===== config.mk =====
export PLATFORM = asap7
export DESIGN_NAME = gcd_engine
export DESIGN_NICKNAME = d
export VERILOG_FILES = /design/src/rtl/gcd_engine.sv
export SDC_FILE = /design/constraint.sdc
export NUM_CORES = 1
export LEC_CHECK = 0
export BUFFER_PORTS_ARGS = -buffer_cell BUFx2_ASAP7_75t_R
export CAP_MARGIN = 40
export CORE_AREA = 0.5 0.5 16.2 12.5
export CORNER = BC
export DETAILED_ROUTE_END_ITERATION = 12
export DIE_AREA = 0 0 16.7 13
export PLACE_DENSITY_LB_ADDON = 0.3
export SETUP_SLACK_MARGIN = 2.0
export SYNTH_ARGS = -nofsm -noshare
export SYNTH_HDL_FRONTEND = slang
export SYNTH_SLANG_ARGS = --single-unit

===== constraint.sdc =====
# times in ps, capacitances in fF
create_clock -name clk -period 394 [get_ports clk]
set_input_delay 78.8 -clock clk [delete_from_list [all_inputs] [get_ports clk]]
set_output_delay 78.8 -clock clk [all_outputs]
set_load 3 [all_outputs]

===== src/rtl/gcd_engine.sv =====
// GCD engine: two operands over a shared bus under a four-phase req/ack handshake.
// Optional Stein (binary) algorithm compiled in with GCD_BINARY_EN, selected per transaction by mode.
module gcd_engine #(
  parameter int W = 16
) (
  input  logic         clk,
  input  logic         reset,
  input  logic         req,
  input  logic [W-1:0] ab,
  input  logic         mode,
  output logic         ack,
  output logic [W-1:0] c,
  output logic [W-1:0] cycles,
  output logic         busy
);

  localparam int KW = $clog2(W + 1);

  typedef enum logic [2:0] {
    IDLE    = 3'd0,
    LOAD_A  = 3'd1,
    WAIT_B  = 3'd2,
    LOAD_B  = 3'd3,
    COMPUTE = 3'd4,
    DONE    = 3'd5,
    RELEASE = 3'd6
  } state_t;

  state_t         state_r;
  logic [W-1:0]   a_r;
  logic [W-1:0]   b_r;
  logic [W-1:0]   count_r;
  logic           mode_r;
  logic [KW-1:0]  k_s;
  logic [W-1:0]   a_next_s;
  logic [W-1:0]   b_next_s;
  logic           k_inc_s;
  logic           done_s;
  logic [W-1:0]   result_s;
  logic [W-1:0]   count_inc_s;

`ifdef GCD_BINARY_EN
  localparam logic BIN_EN = 1'b1;
  logic [KW-1:0] k_r;

  // Shift count for the common power of two, cleared when B is loaded
  always_ff @(posedge clk or posedge reset) begin
    if (reset) begin
      k_r <= '0;
    end else if (state_r == WAIT_B && req) begin
      k_r <= '0;
    end else if (state_r == COMPUTE && !done_s && k_inc_s) begin
      k_r <= k_r + 1'b1;
    end else begin
      k_r <= k_r;
    end
  end

  assign k_s = k_r;
`else
  localparam logic BIN_EN = 1'b0;
  logic unused_k_inc_s;

  assign k_s            = '0;
  assign unused_k_inc_s = k_inc_s;
`endif

  // One compute step: termination test, result and next operand values
  always_comb begin
    a_next_s    = a_r;
    b_next_s    = b_r;
    k_inc_s     = 1'b0;
    done_s      = (a_r == '0) || (b_r == '0) || (a_r == b_r);
    result_s    = (a_r | b_r) << k_s;
    count_inc_s = (count_r == {W{1'b1}}) ? count_r : count_r + {{(W-1){1'b0}}, 1'b1};
    if (mode_r && !a_r[0] && !b_r[0]) begin
      a_next_s = a_r >> 1;
      b_next_s = b_r >> 1;
      k_inc_s  = 1'b1;
    end else if (mode_r && !a_r[0]) begin
      a_next_s = a_r >> 1;
    end else if (mode_r && !b_r[0]) begin
      b_next_s = b_r >> 1;
    end else if (a_r > b_r) begin
      a_next_s = a_r - b_r;
    end else begin
      b_next_s = b_r - a_r;
    end
  end

  // Handshake FSM with registered ack/busy and result capture
  always_ff @(posedge clk or posedge reset) begin
    if (reset) begin
      state_r <= IDLE;
      ack     <= 1'b0;
      busy    <= 1'b0;
      c       <= '0;
      cycles  <= '0;
      a_r     <= '0;
      b_r     <= '0;
      count_r <= '0;
      mode_r  <= 1'b0;
    end else begin
      case (state_r)
        IDLE: begin
          if (req) begin
            a_r     <= ab;
            ack     <= 1'b1;
            busy    <= 1'b1;
            state_r <= LOAD_A;
          end
        end
        LOAD_A: begin
          if (!req) begin
            ack     <= 1'b0;
            state_r <= WAIT_B;
          end
        end
        WAIT_B: begin
          if (req) begin
            b_r     <= ab;
            mode_r  <= mode & BIN_EN;
            count_r <= '0;
            ack     <= 1'b1;
            state_r <= LOAD_B;
          end
        end
        LOAD_B: begin
          if (!req) begin
            ack     <= 1'b0;
            state_r <= COMPUTE;
          end
        end
        COMPUTE: begin
          if (done_s) begin
            c       <= result_s;
            cycles  <= count_inc_s;
            ack     <= 1'b1;
            state_r <= DONE;
          end else begin
            a_r     <= a_next_s;
            b_r     <= b_next_s;
            count_r <= count_inc_s;
          end
        end
        DONE: begin
          if (req) begin
            ack     <= 1'b0;
            state_r <= RELEASE;
          end
        end
        RELEASE: begin
          if (!req) begin
            busy    <= 1'b0;
            state_r <= IDLE;
          end
        end
        default: begin
          ack     <= 1'b0;
          busy    <= 1'b0;
          state_r <= IDLE;
        end
      endcase
    end
  end

endmodule


==> results.cfg, run 1 <==
[run_status]
status = complete, no violations

[global_route]
grt_pass1_wl_mm = 3.42
grt_max_degree = 36
grt_pass1_vias = 6607
grt_usage = 0.124
gr-total-overflow = 0

[route]
viasPerCell = 7.93
wl_m3_um = 976
vias = 7739
avgRoutedWirePerCell_um = 2.24
dr.pass1.iters = 4
dr.first_iter.drc_count = 279
drtAntennaViolNets = 0
drc = 0
m4_length_um = 293
wl_m2_um = 882
routed_wl_mm = 2.19

[yosys]
async_flop_share = 1.00
synthFlopType = DFFASRHQNx1
yosys.area_share.simple = 0.230
syn_avg_cell_area_um2 = 0.130
syn-cell-area_um2 = 99.6
synth_seq_cells = 85
synth_compound_area_frac = 0.303
ys_types = 43
synth_comb_area_leader = compound AO/OA/AOI/OAI gates
synth_fa_ha_area_frac = 0.00937
synth.yosys.warnings = 1
synth-xor-area-share = 0.0644
seq_area_frac_synth = 0.324
synthCells = 765

[clock_tree]
cts_sinks = 85
cts_resized = 0
cts.htree.levels = 3
cts_inserted_buffers = 9
clk_transition_reported_paths_ps = 23
clock_path_buffers = 2
post-cts-setup-buffers = 0
clk-insertion-delay-late_ps = 51
cts_tree = done
holdBufCountCts = 0
cts-root-buf = BUFx4

[pwr]
p_int_uw = 1270
sw_frac_of_total = 0.478
power_uw = 2420
peakVddDrop_v = 0.00817
power.density_mw_per_mm2 = 22200
p_leak_uw = 0.0587
combinationalPowerShare = 0.701
p_clk_frac = 0.089
p_sw_uw = 1160
p_seq_frac = 0.210

[die]
die-height_um = 13
num_rows = 44
dieArea_um2 = 217
ios = 54
die_x_um = 16.7
fp.coreArea_um2 = 186
initial_core_util = 0.535

[timing]
slew_headroom = 0.707
fin_crit_ps = 335
layout_setup_ws_ps = 59.2
period_share = 0.850
final_max_slew_viol_count = 0
worst_pin_slew_ps = 93.8
hold_slack_ps = 36.4
max_freq_mhz = 2990
hold_viol = 0
setup_viol = 0
fin_skew_ps = 3.93
final.setup.tns_ps = 0
rsz0062_at_grt = no

[placement]
portBuffers = 52
pre_cts_ws_ps = 68.2
place_hpwl_mm = 1.62
dp_cells = 960
routabilityCongestion = 0.626

[setup_path]
r2r-start = b_r[1]
crit_start = b_r[1]
crit_path_end_kind = register
critPathMaxFanout = 17
arrival_ps = 373
path_class = reg -> reg
worstSetupStartpointType = register
regToRegSetupSlack_ps = 59
ff2ff_path_depth = 8
cp.required_ps = 432
r2r_end = b_r[13]

[cells_and_area]
most-common-layout-cells = 90 x AO21x1, 85 x DFFASRHQNx1, 85 x TIEHIx1, 80 x INVx1, 67 x AND2x2
finish.cell_count_without_fillers = 976
diodes = 0
drive_gt1_frac = 0.311
area_growth_pct = 9.63
fin_nets = 905
layout_commonest_cell = AO21x1

[worst_hold_path]
hold_class = in -> async

[flow_run]
drv_cap = 0
==> cells by family (layout without fill, tap and decap cells) <==
family / count (synthesis) / after routing
compound gates: 261 / 261
xor+xnor: 40 / 40
fa+ha+maj: 6 / 6
buf+inv: 123 / 162
flops: 85 / 85
other cells: 1 / 85
simple gates: 249 / 249
==> per-layer routing <==
metal / up-vias / part of all wire / track usage
M5: 2 / 0.016 / 0.0218
M3: 594 / 0.45 / 0.221
M7: - / 0 / 0
M6: 0 / 0 / 0
M4: 44 / 0.13 / 0.0289
M2: 4261 / 0.40 / 0.336
M1: 2838 / - / -
==> power groups by stage <==
stage	sequential [uW]	clock [uW]	combinational [uW]
final	509	215	1700
after floorplan	446	0	1600
after global placement	513	0	1670
after detailed placement	514	0	1680
after CTS	506	217	1690
after global routing	516	226	1760
==> cells in the mapped netlist, types with 19 or more instances <==
cell | count | share of area
OR3x1 | 33 | 0.029
BUFx2 | 32 | 0.023
AND3x1 | 27 | 0.024
NOR2x1 | 19 | 0.017
INVx1 | 81 | 0.036
AO22x1 | 24 | 0.032
NAND2x1 | 55 | 0.048
AND4x1 | 19 | 0.019
OA21x2 | 44 | 0.045
DFFASRHQNx1 | 85 | 0.32
OAI21x1 | 21 | 0.025
XNOR2x2 | 33 | 0.053
AND2x2 | 67 | 0.059
AO21x1 | 90 | 0.079
==> through the flow <==
stage	util	cell area, um2
3_5_place_dp	0.577	107
5_1_grt	0.587	109
6_report	0.587	109
3_3_place_gp	0.577	107
4_1_cts	0.587	109
2_1_floorplan	-	103
==> worst max path at each step <==
stage,end,slack [ps],cells after the start
floorplan,a_r[15],112,10
global placement,a_r[4],69,8
detailed placement,a_r[4],68,8
CTS,a_r[4],64,8
global route,a_r[4],52,8
finish,b_r[13],59,8
==> cell type report <==
cell class                 count  area (um2)
tap                           88        2.57
timing repair buffer          65        4.99
inverter                      81        3.56
sequential                    85        32.2
multi-input combinational    556        60.3
clock buffer                  11        1.27
clock inverter                 5       0.496
tie                           85        3.72
fill                         993        76.9
==> worst max-delay path, cell delays in order, from the launching register on <==
cell,delay (ps)
DFFASRHQNx1,68
INVx1,29
FAx1,35
MAJx2,24
OA211x2,25
OAI21x1,13
AO31x2,37
NAND2x2,44
OA31x2,36
==> flip-flops by register name, indices dropped and copies added (netlist names) <==
signal,cells
count_r,16
a_r,16
c,16
state_r,3
cycles,16
b_r,16
busy,1
ack,1
Note: power is estimated with default switching activity, not from simulation.
==> run 2, diff against run 1 <==
Clock period 394 ps to 295 ps, I/O delays scaled along.
==> run 2 against run 1 <==
  * Die area unchanged
  * Sequential share of layout area decreased by 0.99 points
  * Clock power increased by 31%
  * Via count rose by 3.6%
  * Worst hold slack worse by 15 ps
  * Sequential cell count unchanged
  * Critical path depth unchanged
  * Register-to-register slack got worse by 50 ps
  * Setup slack got worse by 50 ps
  * Largest cell class unchanged
  * Largest power group unchanged
==> results.cfg, run 2 (synthesis gave the netlist of run 1 again) <==
[route]
routed_wl_mm = 2.23
avgRoutedWirePerCell_um = 2.19
viasPerCell = 7.89
vias = 8015
m4_length_um = 293
wl_m3_mm = 1.02
dr.pass1.iters = 4
dr.first_iter.drc_count = 177
drc = 0
drtAntennaViolNets = 0
wl_m2_um = 868

[pwr]
peakVddDrop_v = 0.0118
sw_frac_of_total = 0.467
p_seq_frac = 0.168
combinationalPowerShare = 0.749
p_clk_frac = 0.083
power_uw = 3400
p_sw_uw = 1590
p_leak_uw = 0.0624
power.density_mw_per_mm2 = 30100
p_int_uw = 1810

[die]
fp.coreArea_um2 = 186
initial_core_util = 0.535
ios = 54
dieArea_um2 = 217
num_rows = 44
die-height_um = 13
die_x_um = 16.7

[clock_tree]
cts_tree = done
cts-root-buf = BUFx4
cts_inserted_buffers = 9
clk-insertion-delay-late_ps = 50
clk_transition_reported_paths_ps = 22
cts.htree.levels = 3
clock_path_buffers = 2
cts_sinks = 85
cts_resized = 0

[global_route]
grt_usage = 0.125
grt_max_degree = 42
gr-total-overflow = 0
grt_pass1_wl_mm = 3.43
grt_pass1_vias = 6791

[timing]
period_share = 0.970
final.setup.tns_ps = 0
slew_headroom = 0.742
worst_pin_slew_ps = 82.6
hold_viol = 0
rsz0062_at_grt = no
fin_skew_ps = 4.07
setup_viol = 0
max_freq_mhz = 3490
final_max_slew_viol_count = 0
fin_crit_ps = 286

[cells_and_area]
layout_commonest_cell = AO21x1
nFillCells = 1048
diodes = 0
area_growth_pct = 13.5
drive_gt1_frac = 0.341
fin_nets = 946
most-common-layout-cells = 90 x AO21x1, 85 x DFFASRHQNx1, 85 x TIEHIx1, 80 x INVx1, 67 x AND2x2

[setup_path]
path_class = reg -> reg
worstSetupStartpointType = register
crit_start = b_r[8]
critPathMaxFanout = 9
crit_path_end_kind = register
ff2ff_path_depth = 8
r2r-start = b_r[8]
arrival_ps = 323
cp.required_ps = 332

[placement]
routabilityCongestion = 0.631
place_hpwl_mm = 1.68
portBuffers = 52

[run_status]
status = complete, no violations

[worst_hold_path]
hold_class = in -> async

[flow_run]
drv_cap = 0
==> run 2: cell count changes in the layout (fill, tap and decap cells not counted), sizes merged <==
cell,before,now
BUF,76,117
INV,86,85
==> run 2: worst paths after layout <==
check	end	slack [ps]
max	b_r[4]	9
max reg2reg	b_r[4]	9
max in group asynchronous	c[5]	203
min in group clk	state_r[1]	29
min reg2reg	cycles[12]	40
min	count_r[13]	21
==> run 2: power by group through the flow <==
stage | logic (uW) | clock network, uW | registers [uW]
5_1_grt | 2630 | 297 | 578
2_1_floorplan | 2140 | 0 | 596
3_5_place_dp | 2490 | 0 | 582
3_3_place_gp | 2480 | 0 | 581
4_1_cts | 2500 | 285 | 571
6_report | 2550 | 282 | 571
==> run 2: per-stage QoR <==
step	utilization	std cells	cell area (um2)	hold slack, ps	setup WS, ps
3_3_place_gp	0.595	996	111	39.3	9.07
5_1_grt	0.607	1016	113	21.1	5.21
3_5_place_dp	0.595	996	111	39.7	8.41
4_1_cts	0.604	1011	112	21.4	3.88
6_report	0.607	1016	113	21.2	8.75
2_1_floorplan	-	849	103	38.1	13.3
==> run 2: repair_timing <==
action	4_1_cts	5_1_grt
hold buffers	0	0
endpoints found under the setup margin	0	3
endpoints found under the hold margin	0	0
setup buffers	0	5
==> run 2: worst max-delay path, stage by stage (launching register included) <==
cell and delay [ps]:
DFFASRHQNx1 57, XNOR2x2 37, AND4x1 25, AND4x1 20
OR3x1 30, NAND2x1 32, BUFx3 29, AND3x1 23
AO21x1 12
==> run 2: cell type report <==
type                       count  area [um2]  share of cell area
tie                           85        3.72              0.0329
clock inverter                 4       0.365             0.00323
clock buffer                  11        1.33              0.0117
tap                           88        2.57              0.0227
multi-input combinational    556        60.3               0.534
inverter                      81        3.56              0.0315
timing repair buffer         106        8.86              0.0785
sequential                    85        32.2               0.285
==> run 2: routing by layer <==
metal | GRT usage | vias up
M1 | - | 2919
M2 | 0.333 | 4426
M3 | 0.232 | 610
M4 | 0.0235 | 58
M5 | 0.0241 | 2
M6 | 0 | 0
M7 | 0 | -
==> run 3, diff against run 2 <==
Settings changed: CORE_AREA 0.5 0.5 16.2 12.5 to 0.5 0.5 14.1 14.3, DIE_AREA 0 0 16.7 13 to 0 0 14.6 14.8.
==> run 3 against run 2 <==
  * Core utilization is 1.1 points higher
  * Cell count increased by 0.79%
  * Largest cell class unchanged
  * Register-to-register slack is essentially flat
  * Total power fell by 1.2%
  * Die area fell by 0.47%
  * Clock power shrank 4%
  * Clock skew increased by 0.11 ps
  * Sequential share of layout area is 0.051 points lower
  * Worst hold slack better by 0.47 ps
  * Critical path depth is the same
  * Critical path type unchanged
  * Via count decreased by 3.4%
==> results.cfg, run 3 (synthesis gave the netlist of run 1 again) <==
[run_status]
status = complete, no violations

[timing]
final_max_slew_viol_count = 0
worst_pin_slew_ps = 86.2
final.setup.tns_ps = 0
max_freq_mhz = 3490
fin_crit_ps = 287
slew_headroom = 0.731
rsz0062_at_grt = no
setup_viol = 0
hold_viol = 0
fin_skew_ps = 4.19
period_share = 0.972

[flow_run]
drv_cap = 0

[die]
fp.coreArea_um2 = 183
die-height_um = 14.8
dieArea_um2 = 216
num_rows = 50
ios = 54
die_x_um = 14.6
initial_core_util = 0.544

[setup_path]
critical_path.max_stage_delay_ps = 56
worstSetupStartpointType = register
crit_chain = AND2x2 -> FAx1 -> MAJx2 -> OA211x2 -> OAI21x1 -> AO31x2 -> NAND2x2 -> OA31x2
cpMaxStageDelayCell = DFFASRHQNx1
critPathMaxFanout = 16
crit_path_end_kind = register
path_class = reg -> reg
cp.required_ps = 331
arrival_ps = 323

[placement]
portBuffers = 52
place_hpwl_mm = 1.65
routabilityCongestion = 0.611
dp_cells = 1008

[clock_tree]
clk-insertion-delay-late_ps = 50
clk_transition_reported_paths_ps = 23
post-cts-setup-buffers = 0
cts_inserted_buffers = 9
cts_sinks = 85
cts.htree.levels = 3
clock_path_buffers = 2
cts-root-buf = BUFx4
cts_tree = done

[cells_and_area]
fin_nets = 941
diodes = 0
most-common-layout-cells = 90 x AO21x1, 85 x DFFASRHQNx1, 85 x TIEHIx1, 80 x INVx1, 67 x AND2x2
finish.cell_count_without_fillers = 1024
layout_commonest_cell = AO21x1
area_growth_pct = 13.7
drive_gt1_frac = 0.339

[route]
wl_m3_mm = 1.11
dr.pass1.iters = 4
drc = 0
avgRoutedWirePerCell_um = 2.12
routed_wl_mm = 2.17
dr.first_iter.drc_count = 162
drtAntennaViolNets = 0
viasPerCell = 7.56
vias = 7742
dr.max_layer_used = M5
wl_m2_um = 767
m4_length_um = 232

[global_route]
grt_max_degree = 37
grt_pass1_wl_mm = 3.43
gr-total-overflow = 0
grt_usage = 0.126
grt_pass1_vias = 6895

[pwr]
power.density_mw_per_mm2 = 29700
p_leak_uw = 0.0617
peakVddDrop_v = 0.00738

[worst_hold_path]
hold_class = in -> async
[run 3: changes by cell type in the layout (fill, tap and decap cells not counted)]
cell / before / now
BUFx3: 48 / 45
BUFx6f: 6 / 4
CKINVDCx6p67: 0 / 2
BUFx12: 1 / 0
BUFx8: 1 / 0
INVx3: 1 / 2
INVx4: 1 / 2
INVx5: 2 / 1
NOR2x1: 19 / 18
NOR2x2: 0 / 1
[run 3: timing repair]
item | 4_1_cts | 5_1_grt
setup endpoints to repair | 0 | 6
hold buffers | 0 | 0
resized for setup | 0 | 1
[run 3: final cells by class]
cell class	instances	area (um2)
clock buffer	9	0.919
tie	85	3.72
clock inverter	7	1.12
fill	1068	69.8
tap	100	2.92
timing repair buffer	101	8.31
sequential	85	32.2
multi-input combinational	556	60.4
inverter	81	3.56
[run 3: per-layer routing]
metal  track usage  up-vias
M1               -     2910
M2           0.297     4275
M3           0.263      502
M4          0.0203       55
M5          0.0305        0
M6               0        0
M7               0        -
[run 3: worst max-delay path, delay by kind of cell, from the launching register on]
kind                     cells  cell delay (ps)
flip-flops                   1               56
AND/OR/NAND/NOR              2               63
AO/OA/AOI/OAI                4               99
adder cells (fa/ha/maj)      2               51
[run 3: where the power goes]
group / total, uW / internal, uW / switching (uW)
Combinational: 2510 / 1200 / 1310
Clock: 272 / 92.7 / 179
Sequential: 578 / 480 / 98.3
[run 3: final timing paths]
| check | startpoint | endpoint | slack, ps | depth (start not counted) |
|---|---|---|---|---|
| worst max-delay path | a_r[0] | b_r[13] | 8 | 8 |
| worst min-delay path | reset | cycles[7] | 22 | 2 |
| worst max register to register | a_r[0] | b_r[13] | 8 | 8 |
| worst min register to register | cycles[11] | cycles[11] | 40 | 1 |
| max in group asynchronous | reset | a_r[14] | 203 | 3 |
| min in group clk | req | state_r[1] | 29 | 2 |
[run 3: through the flow]
stage          power, uW  setup slack, ps  hold WS, ps  instance area [um2]   util
2_1_floorplan       2740             13.3         38.1                  103      -
3_3_place_gp        3050             14.4         39.3                  111  0.607
3_5_place_dp        3070             13.6         39.6                  111  0.607
4_1_cts             3340             9.37         20.6                  113  0.618
5_1_grt             3470             2.15         18.8                  113  0.618
6_report            3360             8.33         21.7                  113  0.618
